==> src/rtl/dm_arb_pkg.sv <==
// Shared types and constants for the two-port data-memory arbiter.
// Size codes, lane codes, FSM state and latched transaction bundle.
package dm_arb_pkg;

  localparam logic [1:0] SZ_BYTE = 2'd0;
  localparam logic [1:0] SZ_HALF = 2'd1;
  localparam logic [1:0] SZ_WORD = 2'd2;

  localparam logic [3:0] LANE_B0  = 4'h1;
  localparam logic [3:0] LANE_B1  = 4'h2;
  localparam logic [3:0] LANE_B2  = 4'h4;
  localparam logic [3:0] LANE_B3  = 4'h8;
  localparam logic [3:0] LANE_HLO = 4'h3;
  localparam logic [3:0] LANE_HHI = 4'h9;
  localparam logic [3:0] LANE_W   = 4'hF;

  typedef enum logic [1:0] {
    ST_IDLE   = 2'd0,
    ST_ACCESS = 2'd1,
    ST_RESP   = 2'd2
  } state_e;

  typedef struct packed {
    logic        we;
    logic [1:0]  size;
    logic        sign;
    logic [31:0] addr;
    logic [31:0] wdata;
    logic [31:0] pc;
    logic        port;
  } txn_t;

endpackage

==> src/rtl/dm_lane_unit.sv <==
// Lane code, alignment check and load extraction for one access.
// Purely combinational; size 3 behaves as a word.
module dm_lane_unit
  import dm_arb_pkg::*;
(
  input  logic [1:0]  size,
  input  logic [1:0]  lo,
  input  logic        sign,
  input  logic [31:0] rdata,
  output logic [3:0]  lane,
  output logic        aligned,
  output logic [31:0] ldata
);

  logic        is_b;
  logic        is_h;
  logic [31:0] bsh;
  logic [31:0] hsh;

  assign is_b = (size == SZ_BYTE);
  assign is_h = (size == SZ_HALF);
  assign bsh  = rdata >> {lo, 3'b000};
  assign hsh  = rdata >> {lo[1], 4'b0000};

  always_comb begin
    lane    = LANE_W;
    aligned = 1'b1;
    ldata   = rdata;
    unique case (1'b1)
      is_b: begin
        unique case (lo)
          2'd0:    lane = LANE_B0;
          2'd1:    lane = LANE_B1;
          2'd2:    lane = LANE_B2;
          default: lane = LANE_B3;
        endcase
        ldata = {{24{sign & bsh[7]}}, bsh[7:0]};
      end
      is_h: begin
        lane    = lo[1] ? LANE_HHI : LANE_HLO;
        aligned = ~lo[0];
        ldata   = {{16{sign & hsh[15]}}, hsh[15:0]};
      end
      default: begin
        lane    = LANE_W;
        aligned = (lo == 2'd0);
        ldata   = rdata;
      end
    endcase
  end

endmodule

==> src/rtl/dm_port_arbiter.sv <==
// Round-robin arbiter from two load/store ports to one data memory.
// One transaction in flight; registered, lane-extended response.
module dm_port_arbiter
  import dm_arb_pkg::*;
#(
  parameter int AW = 10
) (
  input  logic          clk,
  input  logic          reset,
  input  logic          req0_valid,
  output logic          req0_ready,
  input  logic          req0_we,
  input  logic [1:0]    req0_size,
  input  logic          req0_sign,
  input  logic [31:0]   req0_addr,
  input  logic [31:0]   req0_wdata,
  input  logic [31:0]   req0_pc,
  output logic          rsp0_valid,
  output logic [31:0]   rsp0_rdata,
  output logic          rsp0_err,
  input  logic          req1_valid,
  output logic          req1_ready,
  input  logic          req1_we,
  input  logic [1:0]    req1_size,
  input  logic          req1_sign,
  input  logic [31:0]   req1_addr,
  input  logic [31:0]   req1_wdata,
  input  logic [31:0]   req1_pc,
  output logic          rsp1_valid,
  output logic [31:0]   rsp1_rdata,
  output logic          rsp1_err,
  output logic          mem_we,
  output logic [3:0]    mem_store_sig,
  output logic [AW-1:0] mem_a,
  output logic [31:0]   mem_wdata,
  output logic [31:0]   mem_pc,
  output logic [31:0]   mem_addr,
  input  logic [31:0]   mem_rdata
);

  state_e      state_q, state_d;
  txn_t        txn_q, txn_d;
  logic        last_q, last_d;
  logic [31:0] rdata_q, rdata_d;
  logic        err_q, err_d;

  logic        can_acc;
  logic        gnt;
  logic        hs;
  logic        aligned;
  logic [3:0]  lane;
  logic [31:0] ldata;

  dm_lane_unit u_lane (
    .size    (txn_q.size),
    .lo      (txn_q.addr[1:0]),
    .sign    (txn_q.sign),
    .rdata   (mem_rdata),
    .lane    (lane),
    .aligned (aligned),
    .ldata   (ldata)
  );

  // Tie goes to the port that did not win last time.
  assign can_acc = (state_q == ST_IDLE) || (state_q == ST_RESP);
  assign gnt     = (req0_valid & req1_valid) ? ~last_q : req1_valid;
  assign req0_ready = can_acc & req0_valid & ~gnt;
  assign req1_ready = can_acc & req1_valid & gnt;
  assign hs      = req0_ready | req1_ready;

  always_ff @(posedge clk) begin
    if (!reset) begin
      state_q <= ST_IDLE;
      txn_q   <= '0;
      last_q  <= 1'b1;
      rdata_q <= '0;
      err_q   <= 1'b0;
    end else begin
      state_q <= state_d;
      txn_q   <= txn_d;
      last_q  <= last_d;
      rdata_q <= rdata_d;
      err_q   <= err_d;
    end
  end

  always_comb begin
    state_d = state_q;
    unique case (state_q)
      ST_IDLE:   state_d = hs ? ST_ACCESS : ST_IDLE;
      ST_ACCESS: state_d = ST_RESP;
      ST_RESP:   state_d = hs ? ST_ACCESS : ST_IDLE;
      default:   state_d = ST_IDLE;
    endcase
  end

  always_comb begin
    txn_d   = txn_q;
    last_d  = last_q;
    rdata_d = rdata_q;
    err_d   = err_q;
    if (hs) begin
      last_d = gnt;
      if (gnt)
        txn_d = '{req1_we, req1_size, req1_sign, req1_addr,
                  req1_wdata, req1_pc, 1'b1};
      else
        txn_d = '{req0_we, req0_size, req0_sign, req0_addr,
                  req0_wdata, req0_pc, 1'b0};
    end
    if (state_q == ST_ACCESS) begin
      rdata_d = (txn_q.we | ~aligned) ? 32'd0 : ldata;
      err_d   = ~aligned;
    end
  end

  always_comb begin
    mem_we        = (state_q == ST_ACCESS) & txn_q.we & aligned & reset;
    mem_store_sig = lane;
    mem_a         = txn_q.addr[AW+1:2];
    mem_wdata     = txn_q.wdata;
    mem_pc        = txn_q.pc;
    mem_addr      = txn_q.addr;
    rsp0_valid    = (state_q == ST_RESP) & ~txn_q.port;
    rsp1_valid    = (state_q == ST_RESP) & txn_q.port;
    rsp0_rdata    = rsp0_valid ? rdata_q : 32'd0;
    rsp1_rdata    = rsp1_valid ? rdata_q : 32'd0;
    rsp0_err      = rsp0_valid & err_q;
    rsp1_err      = rsp1_valid & err_q;
  end

endmodule

==> config.mk <==
export PLATFORM = ihp-sg13g2
export DESIGN_NAME = dm_port_arbiter
export DESIGN_NICKNAME = d
export VERILOG_FILES = /design/src/rtl/dm_arb_pkg.sv /design/src/rtl/dm_lane_unit.sv /design/src/rtl/dm_port_arbiter.sv
export SDC_FILE = /design/constraint.sdc
export NUM_CORES = 1
export LEC_CHECK = 0
export BUFFER_PORTS_ARGS = -buffer_cell sg13g2_buf_2
export CELL_PAD_IN_SITES_DETAIL_PLACEMENT = 2
export CELL_PAD_IN_SITES_GLOBAL_PLACEMENT = 2
export CORE_ASPECT_RATIO = 1.4
export CORE_MARGIN = 20
export CORE_UTILIZATION = 32
export DETAILED_ROUTE_END_ITERATION = 12
export GPL_TIMING_DRIVEN = 0
export PLACE_DENSITY_LB_ADDON = 0.1
export SLEW_MARGIN = 10
export SYNTH_ARGS = -nofsm -noshare
export SYNTH_HDL_FRONTEND = slang
export SYNTH_SLANG_ARGS = --single-unit
==> constraint.sdc <==
create_clock -name clk -period 3.4 [get_ports clk]
set_clock_uncertainty 0.15 [all_clocks]
set_input_delay 0.34 -clock clk [delete_from_list [all_inputs] [get_ports clk]]
set_output_delay 0.34 -clock clk [all_outputs]
set_load 0.03 [all_outputs]
; ---- After elaboration in Yosys (flattened, before gate mapping)
; Index checks and enable logic that the tools add are counted.
[word_totals]
input_bits = 236
reg_bits = 137
out_inout_bits = 181
wordCells = 56
[classes]
n_eq_ne = 5
n_mux = 12
bitwise_logic = 21
reduce_logical = 5
n_shift = 2
[op_table]
columns = op, count
row1 = 2-to-1 mux 101 bit, 1
row2 = 2-to-1 mux 32 bit, 3
row3 = one-hot mux 32 bit (2 select lines), 1
row4 = >> shifter 32 x 5 -> 16 bit, 1
row5 = >> shifter 32 x 5 -> 8 bit, 1
row6 = bitwise AND 1 bit, 14
row7 = one-hot mux 4 bit (3 select lines), 1
row8 = one-hot mux 4 bit (2 select lines), 1
row9 = == test 2 x 1 -> 1 bit (second input constant), 3
row10 = logical NOT 2 bit, 3
row11 = inverter 1 bit, 5
row12 = == test 2 bit (second input constant), 2
row13 = 2-to-1 mux 4 bit, 1
row14 = one-hot mux 2 bit (2 select lines), 1
row15 = 2-to-1 mux 1 bit, 2
row16 = OR 1 bit, 2
row17 = one-hot mux 1 bit (2 select lines), 1
row18 = OR reduction 2 bit, 1
row19 = logical OR 1 bit, 1

; ---- Longest topological paths before layout
; Gate-level depths: netlist (run 1).
[depth]
word_depth = 7
depth_mapped = 7
ltp_nobuf = 4

; ---- Modules after synthesis
; From an unflattened synthesis (run 1), not the netlist that was laid out.
[hier_totals]
hier_cells = 1199
hier_area_um2 = 18263.3
[by_module_without_submodules]
columns = mod, seq_area_each_um2, cells_per_inst, area_each_um2, n_inst
row1 = dm_port_arbiter, 6711.5, 1060, 16705.1, 1
row2 = dm_lane_unit, 0.0, 139, 1558.2, 1

; ---- Worst setup path before layout (run 1)
; No wires, ideal clock.
[synth_timing]
kind = in2out
startpoint = in req0_valid
endpoint = out req1_ready
path_slack_ns = 1.997
stages = 6
arrival_time_ns = 0.913
required_ns = 2.910
path_cell_list = nand2_1 -> buf_2 -> buf_4 -> buf_2 -> nand3_1 -> inv_1
[synth_via]
elab_chain_cells = 3
[synth_lines]
columns = element, line
row1 = "start, declared", dm_port_arbiter.sv:10  ; input logic req0_valid,
row2 = bitwise AND 1 bit, dm_port_arbiter.sv:66  ; assign gnt = (req0_valid & req1_valid) ? ~last_q : req1_valid;
row3 = 2-to-1 mux 1 bit, dm_port_arbiter.sv:66
row4 = bitwise AND 1 bit, dm_port_arbiter.sv:68  ; assign req1_ready = can_acc & req1_valid & gnt;
row5 = "end, declared", dm_port_arbiter.sv:22  ; output logic req1_ready,
; Every way passes these cells.

; ---- Final worst setup path (run 1)
[layout_timing]
startpoint = reg last_q
endpoint = out req1_ready
[layout_via]
elab_chain_cells = 3
[layout_lines]
columns = element, line
row1 = "start, declared", dm_port_arbiter.sv:43  ; logic last_q, last_d;
row2 = "start signal, assigned", dm_port_arbiter.sv:81  ; last_q <= last_d;
row3 = inverter 1 bit, dm_port_arbiter.sv:66
row4 = 2-to-1 mux 1 bit, dm_port_arbiter.sv:66
row5 = bitwise AND 1 bit, dm_port_arbiter.sv:68
; Every way passes these cells.

==> run_results.csv, run 1 <==
group,metric,value,unit
outcome,run_status,"finished with violations",
outcome,failed_checks,"max-fanout violations",
cells_and_area,drive_gt1_frac,0.294,
placement,gp_congestion,0.603,
min_path,hold_path_end,"rdata_q[0]",
global_route,top_usage_layer,"Metal2",
worst_setup_path,required,2.91,ns
cells_and_area,antenna-diode-count,0,
die,rows,70,
synthesis,ys_top_cells_by_count,"nor3_1, dfrbpq_1, buf_1, inv_1, nor2_1",
power,clock_power_share,0.376,
worst_setup_path,cpMaxStageDelayCell,"buf_1",
clocking,cts.repair.resized,0,
worst_setup_path,rr_worst_depth,9,
synthesis,yosys.cell_types.count,30,
worst_setup_path,rrSetupSlack,1.63,ns
timing,least_margin_pin_slew,0.325,ns
synthesis,dominant_combinational_cell_family_by_area_after_synthesis,"simple AND/OR/NAND/NOR gates",
clocking,cts.reportedPaths.clkPinSlew,0.03,ns
power,power_switching,1290,uW
global_route,pin_count_of_the_biggest_net_entering_global_routing,17,
cells_and_area,design.final.nets,2167,
power,pint,4150,uW
power,sw_frac_of_total,0.237,
timing,finalCritPeriodShare,0.686,
cells_and_area,synthToLayoutAreaGrowth,42.2,%
synthesis,synth_largest_area_cell,"dfrbpq_1",
die,floorplan.die.height,311,um
job,max-cap-violations,0,
worst_setup_path,crit_path_cell_trace,"nand2_1, buf_2, buf_4, buf_1, buf_2, buf_1, nand3_1, inv_1, buf_2",
power,power.sequential.fraction,0.439,
worst_setup_path,timing.critical_path.mode_cell,"buf_2",
global_route,grt-ovfl-total,0,
timing,timing.final.max_slew_violations,0,
global_route,grt.total_usage,0.120,
clocking,clk_root_buffer_cell,"buf_8",
global_route,vias_in_the_first_global_route,11400,
clocking,clkSinkCount,137,
min_path,whs_path_depth,3,
die,die_width,234,um
synthesis,post-synth-top-area-fraction,0.400,
worst_setup_path,worst_path_class_setup,"register to output port",
synthesis,synth_most_common_cell,"nor3_1",
cells_and_area,n_fill_cell,3590,
timing,fin_tns_setup,0,ns
clocking,clock_latency,0.38,ns
timing,final-setup-viol-count,0,
route,routed_wire_length_per_instance,34.4,um
placement,place.detailed.hpwl,56500,um
cells_and_area,post_layout_nonfiller_instances,1938,
timing,rsz0062_at_grt,"false",
worst_setup_path,worst_path_largest_cell_delay,0.29,ns
route,detail_route.iter0.violations,584,
global_route,globalRoutemetal2Util,0.308,
route,routed_wirelength,66700,um
synthesis,synth-xor-area-share,0,
worst_setup_path,critical_path.reg2reg.endpoint,"mem_wdata[3]",
synthesis,basic_gate_share_of_the_synthesized_area_counting_and_or_nand_and_nor_cells,0.305,
synthesis,ys_flop_type,"dfrbpq_1",
synthesis,synthTopCellsByArea,"dfrbpq_1, nor3_1, and3_1",
min_path,type_of_the_worst_min_delay_path,"primary input to register",
worst_setup_path,critical_path_endpoint_category,"output port",
synthesis,yosys_warnings,1,
route,dr_total_vias,10600,
synthesis,fraction_of_the_mapped_netlist_area_in_compound_gates,0.125,
route,first_pass_iters,4,
power,power.share.combinational,0.185,
global_route,antenna_violations_before_repair,0,
worst_setup_path,critical_path_peak_fanout,8,
worst_setup_path,critical_path_arrival,1.84,ns
route,drc,0,
global_route,grt_pass1_wl,95700,um
route,vias_per_cell,5.47,
synthesis,postSynthRegisterBits,137,
die,core_area,0.0511,mm2
timing,drv_fanout,1,
worst_setup_path,timing.critical_path.max_delay_family,"buffers and inverters",
placement,post-place-cells,1878,
synthesis,number_of_standard_cells_after_synthesis,1224,
die,floorplan.initialDensity,0.329,
synthesis,ys_seq_area_frac,0.400,
timing,max_freq,429,MHz
power,post-layout-total-power,5450,uW
synthesis,syn_avg_cell_area,13.7,um2
clocking,cts_made_buffers,49,
clocking,cts.htree.levels,5,
power,p_leak,1.78,uW
timing,max-slew-margin-rel,0.870,
worst_setup_path,path_buf_inv,7,
power,vdd_ir_drop_max,5.12,mV
global_route,global_route.usage.metal3,0.180,
synthesis,total_standard_cell_area_after_synthesis,0.0168,mm2
die,die_area,0.0726,mm2
synthesis,yosys-mux-area-fraction,0.0132,
worst_setup_path,start_kind,"register",
clocking,cts.path.max_buffers,3,
die,n_tap_cell,0,
placement,port-buffer-count,415,
timing,number_of_endpoints_with_negative_hold_slack_in_the_final_report,0,
worst_setup_path,worst_r2r_startpoint,"state_q[0]",
global_route,metal4_usage,0.00439,
min_path,hold_path.startpoint,"mem_rdata[0]",
power,power-per-cell-area,228,mW/mm2
route,antenna_left,0,
die,top_level_ports,417,
clocking,tritoncts_clock_tree,"done",
timing,final.min_clock_period,2.33,ns
[flip-flops by register name (all words and copies together), names as in the netlist]
register	flops
err_q	1
txn_q	5
mem_pc	32
mem_wdata	32
state_q	2
mem_addr	32
last_q	1
rdata_q	32
[power by group through the flow]
stage | sequential (uW) | clock (uW) | combinational (uW)
2_1_floorplan | 2390 | 0 | 585
3_3_place_gp | 2410 | 0 | 930
3_5_place_dp | 2410 | 0 | 1010
4_1_cts | 2390 | 2060 | 1010
5_1_grt | 2400 | 2140 | 1100
6_report | 2390 | 2050 | 1010
[routing by layer]
metal   wire length [um]  vias to the layer above
Metal1                 -                     5419
Metal2             36300                     4993
Metal3             28400                      181
Metal4              1930                        2
Metal5                18                        -
[cell type report]
class,count,area (um2),area share
repair buffers,520,4550,0.190
tie cells,137,994,0.0417
plain buffers,223,2050,0.0858
multi-input cells,758,7440,0.312
inverters,105,573,0.0240
clock buffers,49,1500,0.0630
flip-flops and latches,137,6710,0.281
clock inverters,9,49.0,0.00205
[how the worst max path moves through the flow]
stage	startpoint	end	slack (ns)	depth (start not counted)
6_report	last_q	req1_ready	1.07	9
5_1_grt	last_q	req1_ready	0.93	9
3_5_place_dp	req0_valid	req1_ready	1.23	10
2_1_floorplan	req0_valid	req1_ready	2.00	6
3_3_place_gp	req0_valid	req1_ready	1.71	8
4_1_cts	last_q	req1_ready	1.03	9
[layout by cell type (no fill, tap or decap), types with 2 or more instances in the layout]
master	Yosys	layout
buf_1	132	235
nand2b_1	7	7
buf_16	2	18
dlygate4sd3_1	0	2
buf_8	9	42
dfrbpq_1	137	137
and2_1	76	76
nor2b_2	2	2
a21o_1	11	11
inv_1	104	113
tiehi	1	137
mux2_1	8	8
buf_2	69	484
nand2_1	37	37
nor3_1	201	201
a21oi_1	102	102
a21oi_2	9	9
o21ai_1	5	5
a221oi_1	21	21
and3_1	102	102
buf_4	11	11
nor2b_1	14	14
a22oi_1	50	50
nand3_1	2	2
nor2_2	2	2
mux4_1	2	2
nor2_1	104	104
[timing repair]
action,CTS,global route
hold buffers,2,0
setup buffers,0,0
endpoints found under the hold margin,2,0
[per-stage QoR]
step | setup slack, ns | hold slack, ns | instance area (um2) | utilization
3_3_place_gp | 1.71 | 0.143 | 21500 | 0.422
4_1_cts | 1.03 | 0.0349 | 23900 | 0.467
6_report | 1.07 | 0.0779 | 23900 | 0.467
3_5_place_dp | 1.23 | 0.153 | 22300 | 0.436
5_1_grt | 0.933 | 0.0500 | 23900 | 0.467
2_1_floorplan | 2.00 | 0.120 | 17800 | -
[cells by family after synthesis]
group                  after synthesis
AO/OA/AOI/OAI                      198
other                                1
buffers and inverters              328
flip-flops                         137
multiplexers                        10
AND/OR/NAND/NOR                    550
[worst min-delay path, stage by stage]
cell and delay [ns]:
buf_2 0.05, a221oi_1 0.06, a221oi_1 0.08
Power figures use the tool's default switching activity.
==> run 2, diff against run 1 <==
--- a/config.mk
+++ b/config.mk
@@ -10,7 +10,7 @@
 export CELL_PAD_IN_SITES_GLOBAL_PLACEMENT = 2
 export CORE_ASPECT_RATIO = 1.4
 export CORE_MARGIN = 20
-export CORE_UTILIZATION = 32
+export CORE_UTILIZATION = 30
 export DETAILED_ROUTE_END_ITERATION = 12
 export GPL_TIMING_DRIVEN = 0
 export PLACE_DENSITY_LB_ADDON = 0.1
==> constraint.sdc (replaced) <==
create_clock -name clk -period 2.4 [get_ports clk]
set_clock_uncertainty 0.15 [all_clocks]
set_input_delay 0.24 -clock clk [delete_from_list [all_inputs] [get_ports clk]]
set_output_delay 0.24 -clock clk [all_outputs]
set_load 0.03 [all_outputs]
==> run 2 against run 1 <==
Worst setup slack got worse by 0.86 ns. The run still ends with max-fanout violations unresolved. Sequential share of layout area fell by 2.4 points. Die area rose by 5.7%. Critical endpoint unchanged. Routed wire length rose by 8.1%. Clock power rose by 41%.
==> run_results.csv, run 2 (synthesis gave the netlist of run 1 again) <==
group,metric,value,unit
power,pint,6030,uW
worst_setup_path,critical_path_peak_fanout,8,
clocking,tritoncts_clock_tree,"done",
global_route,pin_count_of_the_biggest_net_entering_global_routing,17,
clocking,cts_made_buffers,49,
worst_setup_path,worst_path_largest_cell_delay,0.27,ns
cells_and_area,post_layout_nonfiller_instances,2076,
clocking,clk_root_buffer_cell,"buf_8",
timing,max_freq,457,MHz
route,drc,0,
job,max-cap-violations,0,
route,vias_per_cell,5.48,
clocking,cts.htree.levels,5,
timing,final-setup-viol-count,0,
placement,post-place-cells,1878,
timing,drv_fanout,1,
placement,port-buffer-count,415,
clocking,cts.repair.resized,0,
die,top_level_ports,417,
timing,rsz0062_at_grt,"false",
timing,layout_setup_ws,0.212,ns
clocking,post_cts.repair.setup_buffers,0,
cells_and_area,synthToLayoutAreaGrowth,55.7,%
power,p_leak,1.94,uW
timing,least_margin_pin_slew,0.340,ns
die,die_area,0.0767,mm2
power,clock_power_share,0.366,
outcome,failed_checks,"max-fanout violations",
timing,max-slew-margin-rel,0.864,
route,routed_wirelength,72100,um
placement,gp_congestion,0.597,
worst_setup_path,timing.critical_path.mode_cell,"buf_2",
timing,timing.final.max_slew_violations,0,
worst_setup_path,critical_path_endpoint_category,"output port",
clocking,ctsHoldBuffers,138,
power,vdd_ir_drop_max,8.13,mV
die,floorplan.die.height,320,um
cells_and_area,drive_gt1_frac,0.275,
cells_and_area,final_cell_area,0.0261,mm2
global_route,vias_in_the_first_global_route,12300,
worst_setup_path,worst_path_class_setup,"register to output port",
timing,number_of_endpoints_with_negative_hold_slack_in_the_final_report,0,
global_route,grt_pass1_wl,104000,um
placement,place.detailed.hpwl,57100,um
worst_setup_path,start_kind,"register",
cells_and_area,design.final.nets,2305,
clocking,clock_latency,0.38,ns
timing,finalCritPeriodShare,0.912,
clocking,cts.path.max_buffers,3,
route,routed_wire_length_per_instance,34.7,um
power,power-per-cell-area,303,mW/mm2
timing,fin_worst_hold_slack,0.0195,ns
worst_setup_path,crit_path_cell_trace,"nand2_1, buf_2, buf_4, buf_1, buf_2, buf_1, nand3_1, inv_1, buf_2",
cells_and_area,antenna-diode-count,0,
die,floorplan.initialDensity,0.304,
power,power.share.combinational,0.205,
cells_and_area,final_common_cell,"buf_2",
timing,final.min_clock_period,2.19,ns
cells_and_area,mostFrequentLayoutCells,"buf_2, buf_1, nor3_1, dlygate4sd3_1",
power,power_switching,1880,uW
worst_setup_path,critical_path_arrival,1.80,ns
die,core_area,0.0551,mm2
placement,dpl_worst_slack,0.421,ns
power,power.sequential.fraction,0.429,
worst_setup_path,cpMaxStageDelayCell,"buf_1",
die,n_tap_cell,0,
global_route,antenna_violations_before_repair,0,
worst_setup_path,timing.critical_path.max_delay_family,"buffers and inverters",
die,die_width,240,um
worst_setup_path,required,2.01,ns
outcome,run_status,"finished with violations",
clocking,cts.reportedPaths.clkPinSlew,0.03,ns
global_route,grt-ovfl-total,0,
route,detail_route.iter0.violations,666,
placement,place_area,0.0223,mm2
route,antenna_left,0,
worst_setup_path,path_buf_inv,7,
clocking,clkSinkCount,137,
route,first_pass_iters,4,
route,dr_total_vias,11400,
min_path,type_of_the_worst_min_delay_path,"primary input to register",
global_route,grt.total_usage,0.123,
timing,fin_tns_setup,0,ns
power,sw_frac_of_total,0.238,
die,rows,73,
## run 2: cell types whose count changed in the layout (fill, tap and decap cells not counted), sizes merged
cell	previous run	this run
dlygate4sd3	2	140
## run 2: path summary, 6_finish.rpt
kind,from,to,slack (ns),depth (start not counted)
worst max-delay path,last_q,req1_ready,0.21,9
worst min-delay path,req0_we,txn_q[100],0.02,5
worst max register to register,state_q[0],mem_pc[11],0.31,10
worst min register to register,mem_wdata[23],mem_wdata[23],0.16,2
## run 2: metal layers
metal | routed length [um] | part of all wire | track usage | vias up
Metal1 | - | - | - | 5701
Metal3 | 29100 | 0.40 | 0.175 | 198
Metal5 | 0 | 0 | 0 | -
Metal4 | 1770 | 0.025 | 0.00225 | 0
Metal2 | 41200 | 0.57 | 0.333 | 5481
## run 2: worst register-to-register path: cells and delay by family, from the launching register on
family                 cells  stage delay [ns]
buffers and inverters      7             1.34
DFF                        1             0.21
and+or+nand+nor            2             0.17
AOI/OAI and AO/OA          1             0.08
## run 2: metrics by stage
step	total power [uW]	utilization
CTS	7930	0.473
global route	8230	0.474
global placement	4740	0.391
detailed placement	4840	0.404
floorplan	4210	-
finish	7920	0.474
## run 2: area by class of cell
cell class / count / area, um2
timing repair buffer: 658 / 6800
buffer: 223 / 2050
clock buffer: 49 / 1500
tie: 137 / 994
fill: 3776 / 29000
sequential: 137 / 6710
clock inverter: 9 / 49.0
inverter: 105 / 573
multi-input combinational: 758 / 7440
## run 2: power by group through the flow
stage / Clock [uW] / Combinational [uW] / Sequential (uW)
floorplan: 0 / 828 / 3380
global placement: 0 / 1330 / 3410
detailed placement: 0 / 1430 / 3420
CTS: 2930 / 1610 / 3390
global route: 3060 / 1760 / 3410
finish: 2900 / 1620 / 3390
==> run 3, diff against run 2 <==
--- a/config.mk
+++ b/config.mk
@@ -5,16 +5,17 @@
 export SDC_FILE = /design/constraint.sdc
 export NUM_CORES = 1
 export LEC_CHECK = 0
+export ABC_AREA = 1
 export BUFFER_PORTS_ARGS = -buffer_cell sg13g2_buf_2
+export CAP_MARGIN = 10
 export CELL_PAD_IN_SITES_DETAIL_PLACEMENT = 2
 export CELL_PAD_IN_SITES_GLOBAL_PLACEMENT = 2
 export CORE_ASPECT_RATIO = 1.4
 export CORE_MARGIN = 20
-export CORE_UTILIZATION = 30
+export CORE_UTILIZATION = 28
 export DETAILED_ROUTE_END_ITERATION = 12
 export GPL_TIMING_DRIVEN = 0
 export PLACE_DENSITY_LB_ADDON = 0.1
-export SLEW_MARGIN = 10
 export SYNTH_ARGS = -nofsm -noshare
 export SYNTH_HDL_FRONTEND = slang
 export SYNTH_SLANG_ARGS = --single-unit
==> run 3 against run 2 <==
The run still ends with max-fanout violations unresolved. Critical endpoint is now mem_wdata[2]. Synthesized area down 12%. Routed wire length down 11%. Worst setup slack worse by 0.092 ns.
==> run_results.csv, run 3 <==
group,metric,value,unit
cells_and_area,design.final.nets,2196,
clocking,clock_latency,0.37,ns
worst_setup_path,cpMaxStageDelayCell,"dlygate4sd3_1",
placement,port-buffer-count,415,
synthesis,synth_largest_area_cell,"dfrbpq_1",
timing,finalCritPeriodShare,0.950,
power,power_switching,1890,uW
job,max-cap-violations,0,
cells_and_area,mostFrequentLayoutCells,"buf_2, buf_1, a21oi_1, dlygate4sd3_1",
worst_setup_path,crit_path_end,"mem_wdata[2]",
die,die_width,234,um
route,vias_per_cell,5.23,
clocking,cts_made_buffers,49,
route,top_layer_used,"Metal5",
synthesis,syn_avg_cell_area,13.5,um2
clocking,clkSinkCount,137,
route,detail_route.iter0.violations,492,
synthesis,synthTopCellsByArea,"dfrbpq_1, a21oi_1, buf_1",
worst_setup_path,critical_path_arrival,2.37,ns
global_route,grt.total_usage,0.114,
synthesis,yosys.cell_types.count,24,
outcome,run_status,"finished with violations",
route,route.layer.metal2.wl,36700,um
timing,fin_tns_setup,0,ns
worst_setup_path,setup.worst_path.start,"req0_valid",
synthesis,ys_top_cells_by_count,"a21oi_1, buf_1, dfrbpq_1, o21ai_1, nand2_1",
route,drc,0,
die,die_area,0.0729,mm2
worst_setup_path,rr_worst_depth,10,
global_route,antenna_violations_before_repair,0,
synthesis,total_standard_cell_area_after_synthesis,0.0148,mm2
route,detailroute.wirelength.metal3,25600,um
clocking,cts.path.max_buffers,3,
route,routed_wirelength,63800,um
synthesis,ys_flop_type,"dfrbpq_1",
synthesis,synth_most_common_cell,"a21oi_1",
power,vdd_ir_drop_max,6.12,mV
cells_and_area,finish.utilization,0.475,
cells_and_area,drive_gt1_frac,0.268,
die,floorplan.initialDensity,0.284,
min_path,type_of_the_worst_min_delay_path,"primary input to register",
global_route,grt_pass1_wl,92300,um
global_route,pin_count_of_the_biggest_net_entering_global_routing,17,
power,power.share.combinational,0.211,
power,power-per-cell-area,324,mW/mm2
cells_and_area,final_common_cell,"buf_2",
worst_setup_path,worst_r2r_startpoint,"last_q",
power,sw_frac_of_total,0.237,
timing,final.min_clock_period,2.28,ns
clocking,cts.htree.levels,5,
outcome,failed_checks,"max-fanout violations",
worst_setup_path,start_kind,"primary input",
global_route,vias_in_the_first_global_route,11400,
clocking,clk_root_buffer_cell,"buf_8",
global_route,grt-ovfl-total,0,
clocking,post_cts.repair.setup_buffers,0,
power,pint,6100,uW
worst_setup_path,critical_path_peak_fanout,8,
synthesis,postSynthRegisterBits,137,
worst_setup_path,timing.critical_path.max_delay_family,"buffers and inverters",
cells_and_area,final_cell_area,0.0247,mm2
timing,number_of_endpoints_with_negative_hold_slack_in_the_final_report,0,
synthesis,yosys_warnings,1,
clocking,cts.reportedPaths.clkPinSlew,0.03,ns
synthesis,number_of_standard_cells_after_synthesis,1091,
worst_setup_path,critical_path_endpoint_category,"register",
clocking,tritoncts_clock_tree,"done",
timing,max-slew-margin-rel,0.863,
placement,gp_congestion,0.606,
timing,least_margin_pin_slew,0.344,ns
worst_setup_path,worst_path_largest_cell_delay,0.42,ns
timing,drv_fanout,1,
placement,dpl_worst_slack,0.0744,ns
die,core_area,0.0519,mm2
route,routed_wire_length_per_instance,32.4,um
worst_setup_path,rrSetupSlack,0.27,ns
worst_setup_path,crit_path_cell_trace,"dlygate4sd3_1, buf_2, nand2_1, nand2_1, buf_2, buf_1, buf_2, buf_1, buf_1, a21oi_1, dlygate4sd3_1, a21oi_1",
timing,max_freq,438,MHz
cells_and_area,synthToLayoutAreaGrowth,67.1,%
route,dr_total_vias,10300,
placement,place.detailed.hpwl,48300,um
route,first_pass_iters,4,
worst_setup_path,required,2.49,ns
worst_setup_path,critical_path.reg2reg.endpoint,"mem_wdata[2]",
worst_setup_path,worst_path_class_setup,"primary input to register",
worst_setup_path,path_buf_inv,8,
power,clock_power_share,0.357,
timing,timing.final.max_slew_violations,0,
die,rows,71,
cells_and_area,antenna-diode-count,0,
worst_setup_path,worstSetupPathDepth,12,
placement,place_area,0.0201,mm2
die,n_tap_cell,0,
power,power.sequential.fraction,0.432,
route,dr_wl_metal4,1440,um
timing,rsz0062_at_grt,"false",
timing,layout_setup_ws,0.119,ns
route,antenna_left,0,
synthesis,post-synth-top-area-fraction,0.455,
die,floorplan.die.height,312,um
power,p_leak,1.84,uW
synthesis,ys_seq_area_frac,0.455,
timing,final-setup-viol-count,0,
die,top_level_ports,417,
[run 3: cell count changes after synthesis, moves of 42 or more]
cell     change
nor2b_1     +88
nand2_1     +72
and3_1     -101
a21oi_1    +124
o21ai_1    +110
inv_1       -55
buf_2       -42
nor3_1     -200
and2_1      -76
[run 3: worst min path at each step]
| stage | end | start | cells past startpoint | slack [ns] |
|---|---|---|---|---|
| finish | mem_pc[4] | req1_pc[4] | 4 | 0.01 |
| floorplan | rdata_q[0] | rdata_q[0] | 2 | 0.13 |
| detailed placement | rdata_q[5] | rdata_q[5] | 2 | 0.15 |
| CTS | mem_pc[4] | req1_pc[4] | 4 | 0.003 |
| global placement | rdata_q[11] | rdata_q[11] | 2 | 0.14 |
| global route | mem_wdata[6] | req1_wdata[6] | 4 | 0.007 |
[run 3: worst reg2reg max path, delay by kind of cell, from the launching register on]
| family | cells | stage delay, ns |
|---|---|---|
| AO/OA/AOI/OAI | 2 | 0.22 |
| buffers and inverters | 6 | 1.36 |
| flip-flops | 1 | 0.19 |
| AND/OR/NAND/NOR | 2 | 0.09 |
[run 3: repair_timing]
item / CTS / global route
resized for setup: 0 / 3
hold buffers: 183 / 0
hold endpoints to repair: 100 / 0
setup endpoints to repair: 0 / 44
[run 3: cells by family after synthesis]
logic type,synth area share
AO/OA/AOI/OAI,0.230
flip-flops,0.455
buffers and inverters,0.123
other,0.000492
AND/OR/NAND/NOR,0.191
[run 3: layout make-up]
| class | count | area (um2) |
|---|---|---|
| flip-flops and latches | 137 | 6710 |
| plain buffers | 192 | 1530 |
| fillers | 3545 | 27300 |
| tie cells | 137 | 994 |
| clock buffers | 49 | 1500 |
| clock inverters | 9 | 49.0 |
| repair buffers | 682 | 7370 |
| inverters | 51 | 292 |
| multi-input cells | 710 | 6220 |
[run 3: stage by stage]
step	instances	hold WS (ns)	power, uW
4_1_cts	1965	0.00252	7990
5_1_grt	1967	0.00696	8290
3_3_place_gp	1642	0.144	4790
6_report	1967	0.0134	7990
2_1_floorplan	1227	0.133	4230
3_5_place_dp	1724	0.146	4880
[run 3: layer usage]
layer / up-vias / GRT usage
Metal1: 5225 / -
Metal2: 4925 / 0.312
Metal3: 135 / 0.160
Metal5: - / 0
Metal4: 4 / 0.000948
[run 3: power by group through the flow]
stage | logic (uW) | registers [uW] | clock network (uW)
after floorplan | 792 | 3440 | 0
after global placement | 1330 | 3470 | 0
after detailed placement | 1410 | 3470 | 0
after CTS | 1660 | 3450 | 2880
after global routing | 1830 | 3470 | 2990
final | 1690 | 3450 | 2850
